[src/rtl/tiny_cpu_sequencer.sv]
// TinyCPU control sequencer: steps each instruction through FETCH/DECODE/EXECUTE,
// drives the accumulator-source mux selects and the datapath load/increment strobes.
module tiny_cpu_sequencer (
    input  logic       clk,
    input  logic       rst,
    input  logic       run,
    input  logic [7:0] instr_in,
    input  logic       zero,
    output logic       select0,
    output logic       select1,
    output logic       select2,
    output logic       load_acc,
    output logic       load_ir,
    output logic       inc_pc,
    output logic       load_pc,
    output logic       mem_read,
    output logic [4:0] operand,
    output logic       halted,
    output logic [7:0] instr_count
);

    typedef enum logic [1:0] {
        S_FETCH   = 2'd0,
        S_DECODE  = 2'd1,
        S_EXECUTE = 2'd2,
        S_HALT    = 2'd3
    } state_t;

    typedef enum logic [2:0] {
        OP_LOAD = 3'd0,
        OP_ADD  = 3'd1,
        OP_SUB  = 3'd2,
        OP_AND  = 3'd3,
        OP_OR   = 3'd4,
        OP_LDI  = 3'd5,
        OP_JZ   = 3'd6,
        OP_HALT = 3'd7
    } opcode_t;

    state_t     state;
    state_t     state_nxt;
    opcode_t    opcode;
    logic [2:0] sel;
    logic       fetch_go;

    // JZ and HALT both route source h (the zero flag); the rest map straight through.
    function automatic logic [2:0] src_sel(input opcode_t op);
        if (op == OP_JZ || op == OP_HALT)
            return 3'b111;
        else
            return op;
    endfunction

    // Held off during reset so the fetch strobes honour their reset value even with run high.
    assign fetch_go = run & ~rst;

    // NOTE: sequential state uses non-blocking assignments so every register
    // samples pre-edge values regardless of statement order.
    always_ff @(posedge clk or posedge rst) begin
        if (rst)
            state <= S_FETCH;
        else
            state <= state_nxt;
    end

    always_ff @(posedge clk or posedge rst) begin
        if (rst) begin
            opcode      <= OP_LOAD;
            operand     <= 5'd0;
            sel         <= 3'b000;
            instr_count <= 8'd0;
        end else begin
            if (state == S_FETCH && run) begin
                opcode  <= opcode_t'(instr_in[7:5]);
                operand <= instr_in[4:0];
            end
            if (state == S_DECODE)
                sel <= src_sel(opcode);
            if (state == S_EXECUTE)
                instr_count <= instr_count + 8'd1;
        end
    end

    // NOTE: every output of this block gets a default first, so no path can infer a latch.
    always_comb begin
        state_nxt = state;
        load_acc  = 1'b0;
        load_ir   = 1'b0;
        inc_pc    = 1'b0;
        load_pc   = 1'b0;
        mem_read  = 1'b0;
        halted    = 1'b0;
        unique case (state)
            S_FETCH: begin
                if (fetch_go) begin
                    mem_read  = 1'b1;
                    load_ir   = 1'b1;
                    inc_pc    = 1'b1;
                    state_nxt = S_DECODE;
                end
            end
            S_DECODE: begin
                mem_read  = (opcode <= OP_OR);
                state_nxt = (opcode == OP_HALT) ? S_HALT : S_EXECUTE;
            end
            S_EXECUTE: begin
                load_acc  = (opcode <= OP_LDI);
                load_pc   = (opcode == OP_JZ) && zero;
                state_nxt = S_FETCH;
            end
            S_HALT: begin
                halted = 1'b1;
            end
            default: state_nxt = S_FETCH;
        endcase
    end

    assign select0 = sel[0];
    assign select1 = sel[1];
    assign select2 = sel[2];

endmodule

[config.mk]
export PLATFORM = ihp-sg13g2
export DESIGN_NAME = tiny_cpu_sequencer
export DESIGN_NICKNAME = d
export VERILOG_FILES = /design/src/rtl/tiny_cpu_sequencer.sv
export SDC_FILE = /design/constraint.sdc
export NUM_CORES = 1
export LEC_CHECK = 0
export BUFFER_PORTS_ARGS = -buffer_cell sg13g2_buf_2
export CAP_MARGIN = 20
export CELL_PAD_IN_SITES_DETAIL_PLACEMENT = 1
export CELL_PAD_IN_SITES_GLOBAL_PLACEMENT = 1
export CORE_UTILIZATION = 30
export CTS_CLUSTER_SIZE = 5
export DETAILED_ROUTE_END_ITERATION = 10
export PLACE_DENSITY_LB_ADDON = 0.1
export SLEW_MARGIN = 20
export SYNTH_ARGS = -nofsm -noshare
export SYNTH_HDL_FRONTEND = slang
export SYNTH_SLANG_ARGS = --single-unit
[constraint.sdc]
create_clock -name clk -period 1.4 [get_ports clk]
set_clock_uncertainty 0.15 [all_clocks]
set_input_delay 0.14 -clock clk [delete_from_list [all_inputs] [get_ports clk]]
set_output_delay 0.14 -clock clk [all_outputs]
set_load 0.02 [all_outputs]
==> results of run 1 <==
==> area by class of cell <==
| cell class | count | share of cell area |
|---|---|---|
| clock buffer | 5 | 0.03287 |
| clock inverter | 3 | 0.007395 |
| inverter | 5 | 0.01233 |
| multi-input combinational | 47 | 0.2662 |
| sequential | 21 | 0.4659 |
| timing repair buffer | 47 | 0.2153 |
==> cell families after synthesis <==
family / after synthesis / synth area share
multiplexers: 10 / 0.1068
flip-flops: 21 / 0.6058
AO/OA/AOI/OAI: 5 / 0.02776
buffers and inverters: 9 / 0.04808
AND/OR/NAND/NOR: 24 / 0.1432
XOR/XNOR: 8 / 0.06838
==> critical path, delay by kind of cell (launching register included) <==
family        cells  cell delay [ns]
buf+inv           1             0.10
flops             1             0.24
simple gates      2             0.39
==> layout by cell type (no fill, tap or decap), drive strengths merged <==
cell type and instances:
xor2 3, a21oi 3, nand3b 1, mux2 10, nor4 2, o21ai 1
nor2 5, dlygate4sd3 8, nor3 2, dfrbpq 21, and2 4, a22oi 1
and4 1, nor2b 3, nand2 1, nand4 1, nand2b 2, inv 8
nand3 2, buf 44, xnor2 5
==> state kept, by name (all words and copies together), names as in the netlist <==
name         flops
instr_count      8
opcode           3
operand          5
sel              3
state            2
==> cells in the mapped netlist <==
cell | n | area share
buf_8 | 1 | 0.014
and4_1 | 1 | 0.0085
a21oi_1 | 3 | 0.016
nor2b_1 | 3 | 0.016
a22oi_1 | 1 | 0.0064
dfrbpq_1 | 21 | 0.61
mux2_1 | 10 | 0.11
buf_1 | 1 | 0.0043
xor2_1 | 3 | 0.026
nor2_1 | 5 | 0.021
inv_1 | 5 | 0.016
nand3_1 | 2 | 0.011
and2_1 | 4 | 0.021
nand3b_1 | 1 | 0.0075
buf_2 | 1 | 0.0053
nor4_2 | 2 | 0.026
nand4_1 | 1 | 0.0064
o21ai_1 | 1 | 0.0053
nand2b_1 | 2 | 0.011
nor3_1 | 2 | 0.011
nand2_1 | 1 | 0.0043
xnor2_1 | 5 | 0.043
dlygate4sd2_1 | 1 | 0.0085
==> power groups by stage <==
stage	Combinational [mW]	Clock [mW]	Sequential (mW)
finish	0.707	0.276	1.31
global route	0.772	0.312	1.34
CTS	0.726	0.288	1.32
detailed placement	0.711	0	1.33
global placement	0.705	0	1.32
floorplan	0.395	0	1.39
==> metal layers <==
| layer | vias up | global-route usage | routed length, µm |
|---|---|---|---|
| Metal1 | 379 | - | - |
| Metal2 | 312 | 0.1006 | 1809 |
| Metal3 | 0 | 0.06364 | 1449 |
| Metal4 | 0 | 0 | 0 |
| Metal5 | - | 0 | 0 |
==> metrics by stage <==
| step | hold WS, ns | util | total power [mW] |
|---|---|---|---|
| finish | 0.08204 | 0.4106 | 2.294 |
| global route | 0.08408 | 0.4106 | 2.428 |
| CTS | 0.07037 | 0.4106 | 2.331 |
| detailed placement | 0.1230 | 0.3698 | 2.036 |
| global placement | 0.1250 | 0.3698 | 2.027 |
| floorplan | 0.1192 | - | 1.784 |
==> timing repair <==
item | in CTS | in global routing
resized for setup | 0 | 0
endpoints found under the setup margin | 0 | 0
endpoints found under the hold margin | 8 | 0
hold buffers | 8 | 0
==> worst paths after layout <==
| path | start | endpoint | slack, ns | cells after the start |
|---|---|---|---|---|
| max | state[1] | load_pc | 0.19 | 3 |
| min | run | state[0] | 0.08 | 4 |
| max reg2reg | state[1] | operand[1] | 0.30 | 4 |
| min reg2reg | instr_count[7] | instr_count[7] | 0.13 | 1 |
| max in group asynchronous | rst | opcode[2] | 0.63 | 4 |
| min in group asynchronous | rst | sel[2] | 0.17 | 2 |
==> flow_summary.toml, run 1 <==
[timing]
max_freq_mhz = 828.0
fin_crit_sh = 0.8626
worst_pin_slew_ns = 0.2515
final_max_slew_viol_count = 0
drv_fanout = 0
hold_viol = 0
setup_violations = 0
period_needed_ns = 1.208
max_slew_margin = 0.8997
rsz0062_at_grt = "false"
setup_slack_ns = 0.1923
fin_tns_setup_ns = 0

[clocking]
worstSkewPairLatency_ns = 0.19
cts_num_sinks = 21
cts_tree = "built"
cts-root-buf = "buf_4"
clk_pin_slew_ns = 0.04
cts_made_buffers = 5
cts_setup_buffers = 0
htree_levels = 2
clock_path_buffers = 2

[floorplanning]
dieArea_mm2 = 0.01215
io_pins = 34
core-area_mm2 = 0.005378
dieWidth_um = 110.2
die_y_um = 110.2
rows = 19
start_util = 0.3158
nWellTaps = 0

[worst_setup_path]
cp_slowest_stage_delay_ns = 0.24
arrival_ns = 0.92
endpoint_kind = "output pin"
path_max_fanout = 7
crit_chain = "nor2b_1 > and4_1 > buf_2"
required_ns = 1.11
slowest_stage = "dfrbpq_1"
cp-start-kind = "register"
critPathKind = "register to output pin"

[grt]
grt_max_degree = 9
grt.total_usage = 0.03987
grt_pass1_vias = 754
antenna_found_initial = 0
grt_pass1_wl_mm = 5.061
gr-total-overflow = 0

[worst_hold_path]
hold_path_class = "input port to register"

[power]
power.leakage_nw = 201.0
p_int_mw = 1.660
power_frac_seq = 0.571
comb_power_share = 0.308
pwr-share-clk = 0.120
p_sw_uw = 633.8
power-per-cell-area_mw_per_mm2 = 1039
p_sw_frac = 0.2763
irDropWorstVdd_mv = 4.038

[cells_and_area]
syn_to_final_growth_pct = 30.02
final_area_mm2 = 0.002208
multiInputGateArea_um2 = 587.9
final_nets = 139
diodes = 0
seqCellArea_mm2 = 0.001029
drive_above_1_share = 0.3203
fillers = 367
fin_cells = 128

[placed_design]
pre_cts_slack_ns = 0.2857
place_area_mm2 = 0.001989
dp_hpwl_mm = 2.509
place.port_buffers = 33
placed_cells = 112
gp_congestion = 0.5060

[detailed_routing]
route.detailed.drc = 0
vias_per_cell = 5.398
drt_iter0_drc = 29
first_pass_iters = 3
wire_per_inst_um = 25.46
ant_nets = 0
vias = 691
routed_wl_mm = 3.259

[synthesis]
synthCells = 77
synth_fp_nets = 89
ys_seq_elements = 21
yosys.cell_types.count = 23
avgSynthCellArea_um2 = 22.06
syn_area_mm2 = 0.001698
yosysSeqAreaShare = 0.6058
ys_warn_count = 1

[run]
drv_cap = 0

[run_status]
run_status = "finished clean"
No activity file was read; power rests on OpenSTA's default activity.
==> run 2: changes to the inputs <==
--- a/config.mk
+++ b/config.mk
@@ -9,6 +9,7 @@
 export CAP_MARGIN = 20
 export CELL_PAD_IN_SITES_DETAIL_PLACEMENT = 1
 export CELL_PAD_IN_SITES_GLOBAL_PLACEMENT = 1
+export CORE_ASPECT_RATIO = 0.75
 export CORE_UTILIZATION = 30
 export CTS_CLUSTER_SIZE = 5
 export DETAILED_ROUTE_END_ITERATION = 10
==> flow_summary.toml, run 2 (synthesis results as in run 1) <==
[run_status]
run_status = "finished clean"

[floorplanning]
start_util = 0.3250
die_y_um = 100.2
rows = 16
io_pins = 34
dieWidth_um = 121.9
dieArea_mm2 = 0.01221
core-area_mm2 = 0.005225
nWellTaps = 0

[worst_setup_path]
cp-start-kind = "register"
reg2reg_from = "state[1]"
critPathKind = "register to output pin"
r2r_end = "operand[4]"
path_max_fanout = 7
rr_worst_depth = 4
rrSetupSlack_ns = 0.30
endpoint_kind = "output pin"
arrival_ns = 0.92
required_ns = 1.11

[clocking]
cts_num_sinks = 21
worstSkewPairLatency_ns = 0.19
clock_path_buffers = 2
cts_setup_buffers = 0
cts_made_buffers = 5
htree_levels = 2
cts-root-buf = "buf_4"
clk_pin_slew_ns = 0.05
cts_tree = "built"

[cells_and_area]
final_nets = 139
finish.utilization = 0.4222
diodes = 0
fillers = 356
drive_above_1_share = 0.3125
multiInputGateArea_um2 = 587.9
final_area_mm2 = 0.002206
seqCellArea_mm2 = 0.001029
largest-register = "instr_count"
fin_cells = 128
syn_to_final_growth_pct = 29.91
reg.largest.list = "instr_count: 8 flops, operand: 5 flops"
final_cell_mix = "buf_2, dfrbpq_1, mux2_1"
largest_reg_flops = 8
final_common_cell = "buf_2"

[detailed_routing]
wire_per_inst_um = 26.77
drt_iter0_drc = 27
route.detailed.drc = 0
first_pass_iters = 5
wl_metal2_mm = 1.880
vias_per_cell = 5.258
vias = 673
wl_metal4_um = 0
routed_wl_mm = 3.426
dr_wl_metal3_mm = 1.546
highest_layer = "Metal3"
ant_nets = 0

[timing]
drv_fanout = 0
final_max_slew_viol_count = 0
period_needed_ns = 1.215
fin_crit_sh = 0.8676
max_freq_mhz = 823.3
worst_pin_slew_ns = 0.2456
hold_slack_ns = 0.1024
setup_violations = 0
rsz0062_at_grt = "false"
fin_tns_setup_ns = 0
hold_viol = 0
max_slew_margin = 0.9020
setup_slack_ns = 0.1853

[grt]
grt_pass1_wl_mm = 5.407
grt_pass1_vias = 802
gr-total-overflow = 0
grt_max_degree = 9
grt.total_usage = 0.04286
antenna_found_initial = 0

[worst_hold_path]
hold_path_class = "input port to register"
whs_endpoint = "state[0]"
hold_depth = 4
min_from = "run"

[placed_design]
dp_hpwl_mm = 2.541
pre_cts_slack_ns = 0.2850
placed_cells = 112
place_area_mm2 = 0.001987
gp_congestion = 0.4748
place.port_buffers = 33

[power]
comb_power_share = 0.311
p_int_mw = 1.660
pwr-share-clk = 0.123
power_mw = 2.302
p_sw_uw = 642.0
power.leakage_nw = 192.6
p_sw_frac = 0.2789
power_frac_seq = 0.567
irDropWorstVdd_mv = 3.654
power-per-cell-area_mw_per_mm2 = 1043

[run]
drv_cap = 0
run 2: cell types whose count changed in the layout (fill, tap and decap cells not counted):
cell,before,now
buf_1,5,6
buf_2,34,33
run 2: critical path, cell delays in order (launching register included):
cell and delay [ns]:
dfrbpq_1 0.25, nor2b_1 0.19, and4_1 0.19, buf_2 0.11
run 2: worst max path at each step:
stage	startpoint	to	slack [ns]	cells past startpoint
floorplan	rst	load_ir	0.27	3
global placement	run	operand[4]	0.31	5
detailed placement	run	operand[0]	0.28	5
CTS	state[1]	load_pc	0.15	3
global route	state[1]	load_pc	0.09	3
finish	state[1]	load_pc	0.19	3
run 2: layout make-up:
cell class / instances / area share
Clock buffer: 5 / 0.03289
Clock inverter: 3 / 0.007401
Inverter: 5 / 0.01234
Multi-Input combinational cell: 47 / 0.2664
Sequential cell: 21 / 0.4663
Timing Repair Buffer: 47 / 0.2146
run 2: what timing repair did:
| item | in CTS | in global routing |
|---|---|---|
| endpoints found under the hold margin | 8 | 0 |
| hold buffers | 8 | 0 |
| resized for setup | 0 | 0 |
run 2: routing by layer:
| layer | vias up | global-route usage |
|---|---|---|
| Metal1 | 377 | - |
| Metal2 | 296 | 0.1078 |
| Metal3 | 0 | 0.06855 |
| Metal4 | 0 | 0 |
| Metal5 | - | 0 |
run 2: power groups by stage:
stage / registers (mW) / logic [mW] / clock network [mW]
floorplan: 1.39 / 0.395 / 0
global placement: 1.31 / 0.712 / 0
detailed placement: 1.32 / 0.718 / 0
CTS: 1.31 / 0.731 / 0.293
global route: 1.34 / 0.791 / 0.321
finish: 1.30 / 0.715 / 0.283
==> run 3: changes to the inputs <==
--- a/config.mk
+++ b/config.mk
@@ -5,6 +5,7 @@
 export SDC_FILE = /design/constraint.sdc
 export NUM_CORES = 1
 export LEC_CHECK = 0
+export ABC_AREA = 1
 export BUFFER_PORTS_ARGS = -buffer_cell sg13g2_buf_2
 export CAP_MARGIN = 20
 export CELL_PAD_IN_SITES_DETAIL_PLACEMENT = 1
==> constraint.sdc (replaced) <==
create_clock -name clk -period 1.4 [get_ports clk]
set_clock_uncertainty 0.15 [all_clocks]
set_input_delay 0.14 -clock clk [delete_from_list [all_inputs] [get_ports clk]]
set_output_delay 0.14 -clock clk [all_outputs]
set_load 0.05 [all_outputs]
==> flow_summary.toml, run 3 <==
[run_status]
run_status = "finished clean"

[cells_and_area]
final_cell_mix = "buf_2, dfrbpq_1, inv_1"
final_common_cell = "buf_2"
fin_cells = 137
largest_reg_flops = 8
multiInputGateArea_um2 = 542.5
fillers = 362
finish.utilization = 0.4239
seqCellArea_mm2 = 0.001029
drive_above_1_share = 0.3212
reg.largest.list = "instr_count: 8 flops, operand: 5 flops"
diodes = 0
largest-register = "instr_count"
final_area_mm2 = 0.002203
syn_to_final_growth_pct = 31.10
final_nets = 148

[clocking]
cts_setup_buffers = 0
cts-root-buf = "buf_4"
cts_made_buffers = 5
clk_pin_slew_ns = 0.05
cts_tree = "built"
worstSkewPairLatency_ns = 0.19
cts_num_sinks = 21
htree_levels = 2
clock_path_buffers = 2

[synthesis]
avgSynthCellArea_um2 = 19.54
syn_area_mm2 = 0.001680
synth.top_cell.area_share = 0.6123
synth_most_common_cell = "dfrbpq_1"
yosysTopAreaCell = "dfrbpq_1"
synthFlopType = "dfrbpq_1"
ys_warn_count = 1
yosys.cell_types.count = 24
yosysSeqAreaShare = 0.6123
synth_fp_nets = 98
synthTopCellsByArea = "dfrbpq_1, mux2_1, nand2_1"
ys_seq_elements = 21
synth_commonest_cells = "dfrbpq_1, nand2_1, inv_1"
synthCells = 86

[power]
p_sw_uw = 881.4
p_sw_frac = 0.3507
power.leakage_nw = 188.8
p_int_mw = 1.632
power_mw = 2.513
pwr-share-clk = 0.111
power_frac_seq = 0.511
comb_power_share = 0.378
irDropWorstVdd_mv = 7.249
power-per-cell-area_mw_per_mm2 = 1141

[floorplanning]
start_util = 0.3233
dieArea_mm2 = 0.01212
core-area_mm2 = 0.005196
rows = 16
io_pins = 34
nWellTaps = 0
dieWidth_um = 121.4
die_y_um = 99.81

[timing]
hold_viol = 0
setup_violations = 0
max_slew_margin = 0.9091
final_max_slew_viol_count = 0
max_freq_mhz = 765.9
period_needed_ns = 1.306
fin_tns_setup_ns = 0
worst_pin_slew_ns = 0.2279
drv_fanout = 0
fin_crit_sh = 0.9326
rsz0062_at_grt = "false"

[detailed_routing]
routed_wl_mm = 3.319
drt_iter0_drc = 23
wire_per_inst_um = 24.23
first_pass_iters = 3
vias = 696
ant_nets = 0
vias_per_cell = 5.080
route.detailed.drc = 0

[grt]
antenna_found_initial = 0
gr-total-overflow = 0
grt_pass1_wl_mm = 5.220
grt_pass1_vias = 829
grt_max_degree = 9
grt.total_usage = 0.04082

[run]
drv_cap = 0

[placed_design]
gp_congestion = 0.4728
place_area_mm2 = 0.001980
dp_hpwl_mm = 2.623
place.port_buffers = 33
placed_cells = 121

[worst_hold_path]
hold_path_class = "input port to register"

[worst_setup_path]
critPathKind = "register to output pin"
required_ns = 1.11
cp-start-kind = "register"
arrival_ns = 1.02
endpoint_kind = "output pin"
path_max_fanout = 4
==> run 3: cell count changes in the layout (fill, tap and decap cells not counted), sizes merged, moves of 2 or more <==
cell / change
inv: +8
nor2: +2
and2: -4
nand2: +13
nand2b: -2
mux2: -2
nor4: -2
==> run 3: routing by layer <==
metal	GRT usage	wire length [µm]
Metal5	0	0
Metal4	0	0
Metal3	0.06735	1578
Metal2	0.09996	1741
==> run 3: final cells by class <==
type,count,share of cell area
Clock inverter,3,0.007414
Timing Repair Buffer,46,0.2117
Multi-Input combinational cell,49,0.2463
Sequential cell,21,0.4670
Inverter,13,0.03460
Clock buffer,5,0.03295
==> run 3: critical path, cell delays in order, from the launching register on <==
cell,delay [ns]
dfrbpq_1,0.21
inv_4,0.04
nand3b_1,0.17
nor2_2,0.15
a21o_1,0.10
buf_2,0.14
==> run 3: final timing paths <==
check                         start    endpoint  slack, ns  cells past startpoint
min                             rst    state[0]       0.09                      4
min in group asynchronous       rst      sel[1]       0.13                      2
max reg2reg                state[0]  operand[1]       0.32                      4
min reg2reg                state[0]    state[1]       0.11                      0
max                        state[0]    mem_read       0.09                      5
max in group asynchronous       rst  operand[4]       0.67                      3
==> run 3: stage by stage <==
stage                     hold slack [ns]  setup WS, ns
after CTS                         0.08592       0.06941
after global placement            0.08294        0.2979
after detailed placement           0.1031        0.2824
after global routing               0.1083      0.004341
after floorplan                    0.1041        0.2253
final                             0.09103       0.09443
==> run 3: cells by family (layout without fill, tap and decap cells) <==
family | Yosys count | in the layout | synth area share
and+or+nand+nor | 29 | 29 | 0.1458
buffers and inverters | 16 | 67 | 0.06696
DFF | 21 | 21 | 0.6123
AOI/OAI and AO/OA | 6 | 6 | 0.03562
muxes | 8 | 8 | 0.08747
xor gates and xnor gates | 6 | 6 | 0.05184
==> run 3: power groups by stage <==
stage	clock network (mW)	logic [mW]	registers [mW]
6_report	0.280	0.951	1.28
4_1_cts	0.289	0.966	1.29
2_1_floorplan	0	0.423	1.56
5_1_grt	0.311	1.03	1.31
3_3_place_gp	0	0.944	1.29
3_5_place_dp	0	0.953	1.30
==> run 3: timing repair <==
action,in CTS,in global routing
setup endpoints to repair,0,1
hold buffers,8,0
resized for setup,0,1
endpoints found under the hold margin,8,0
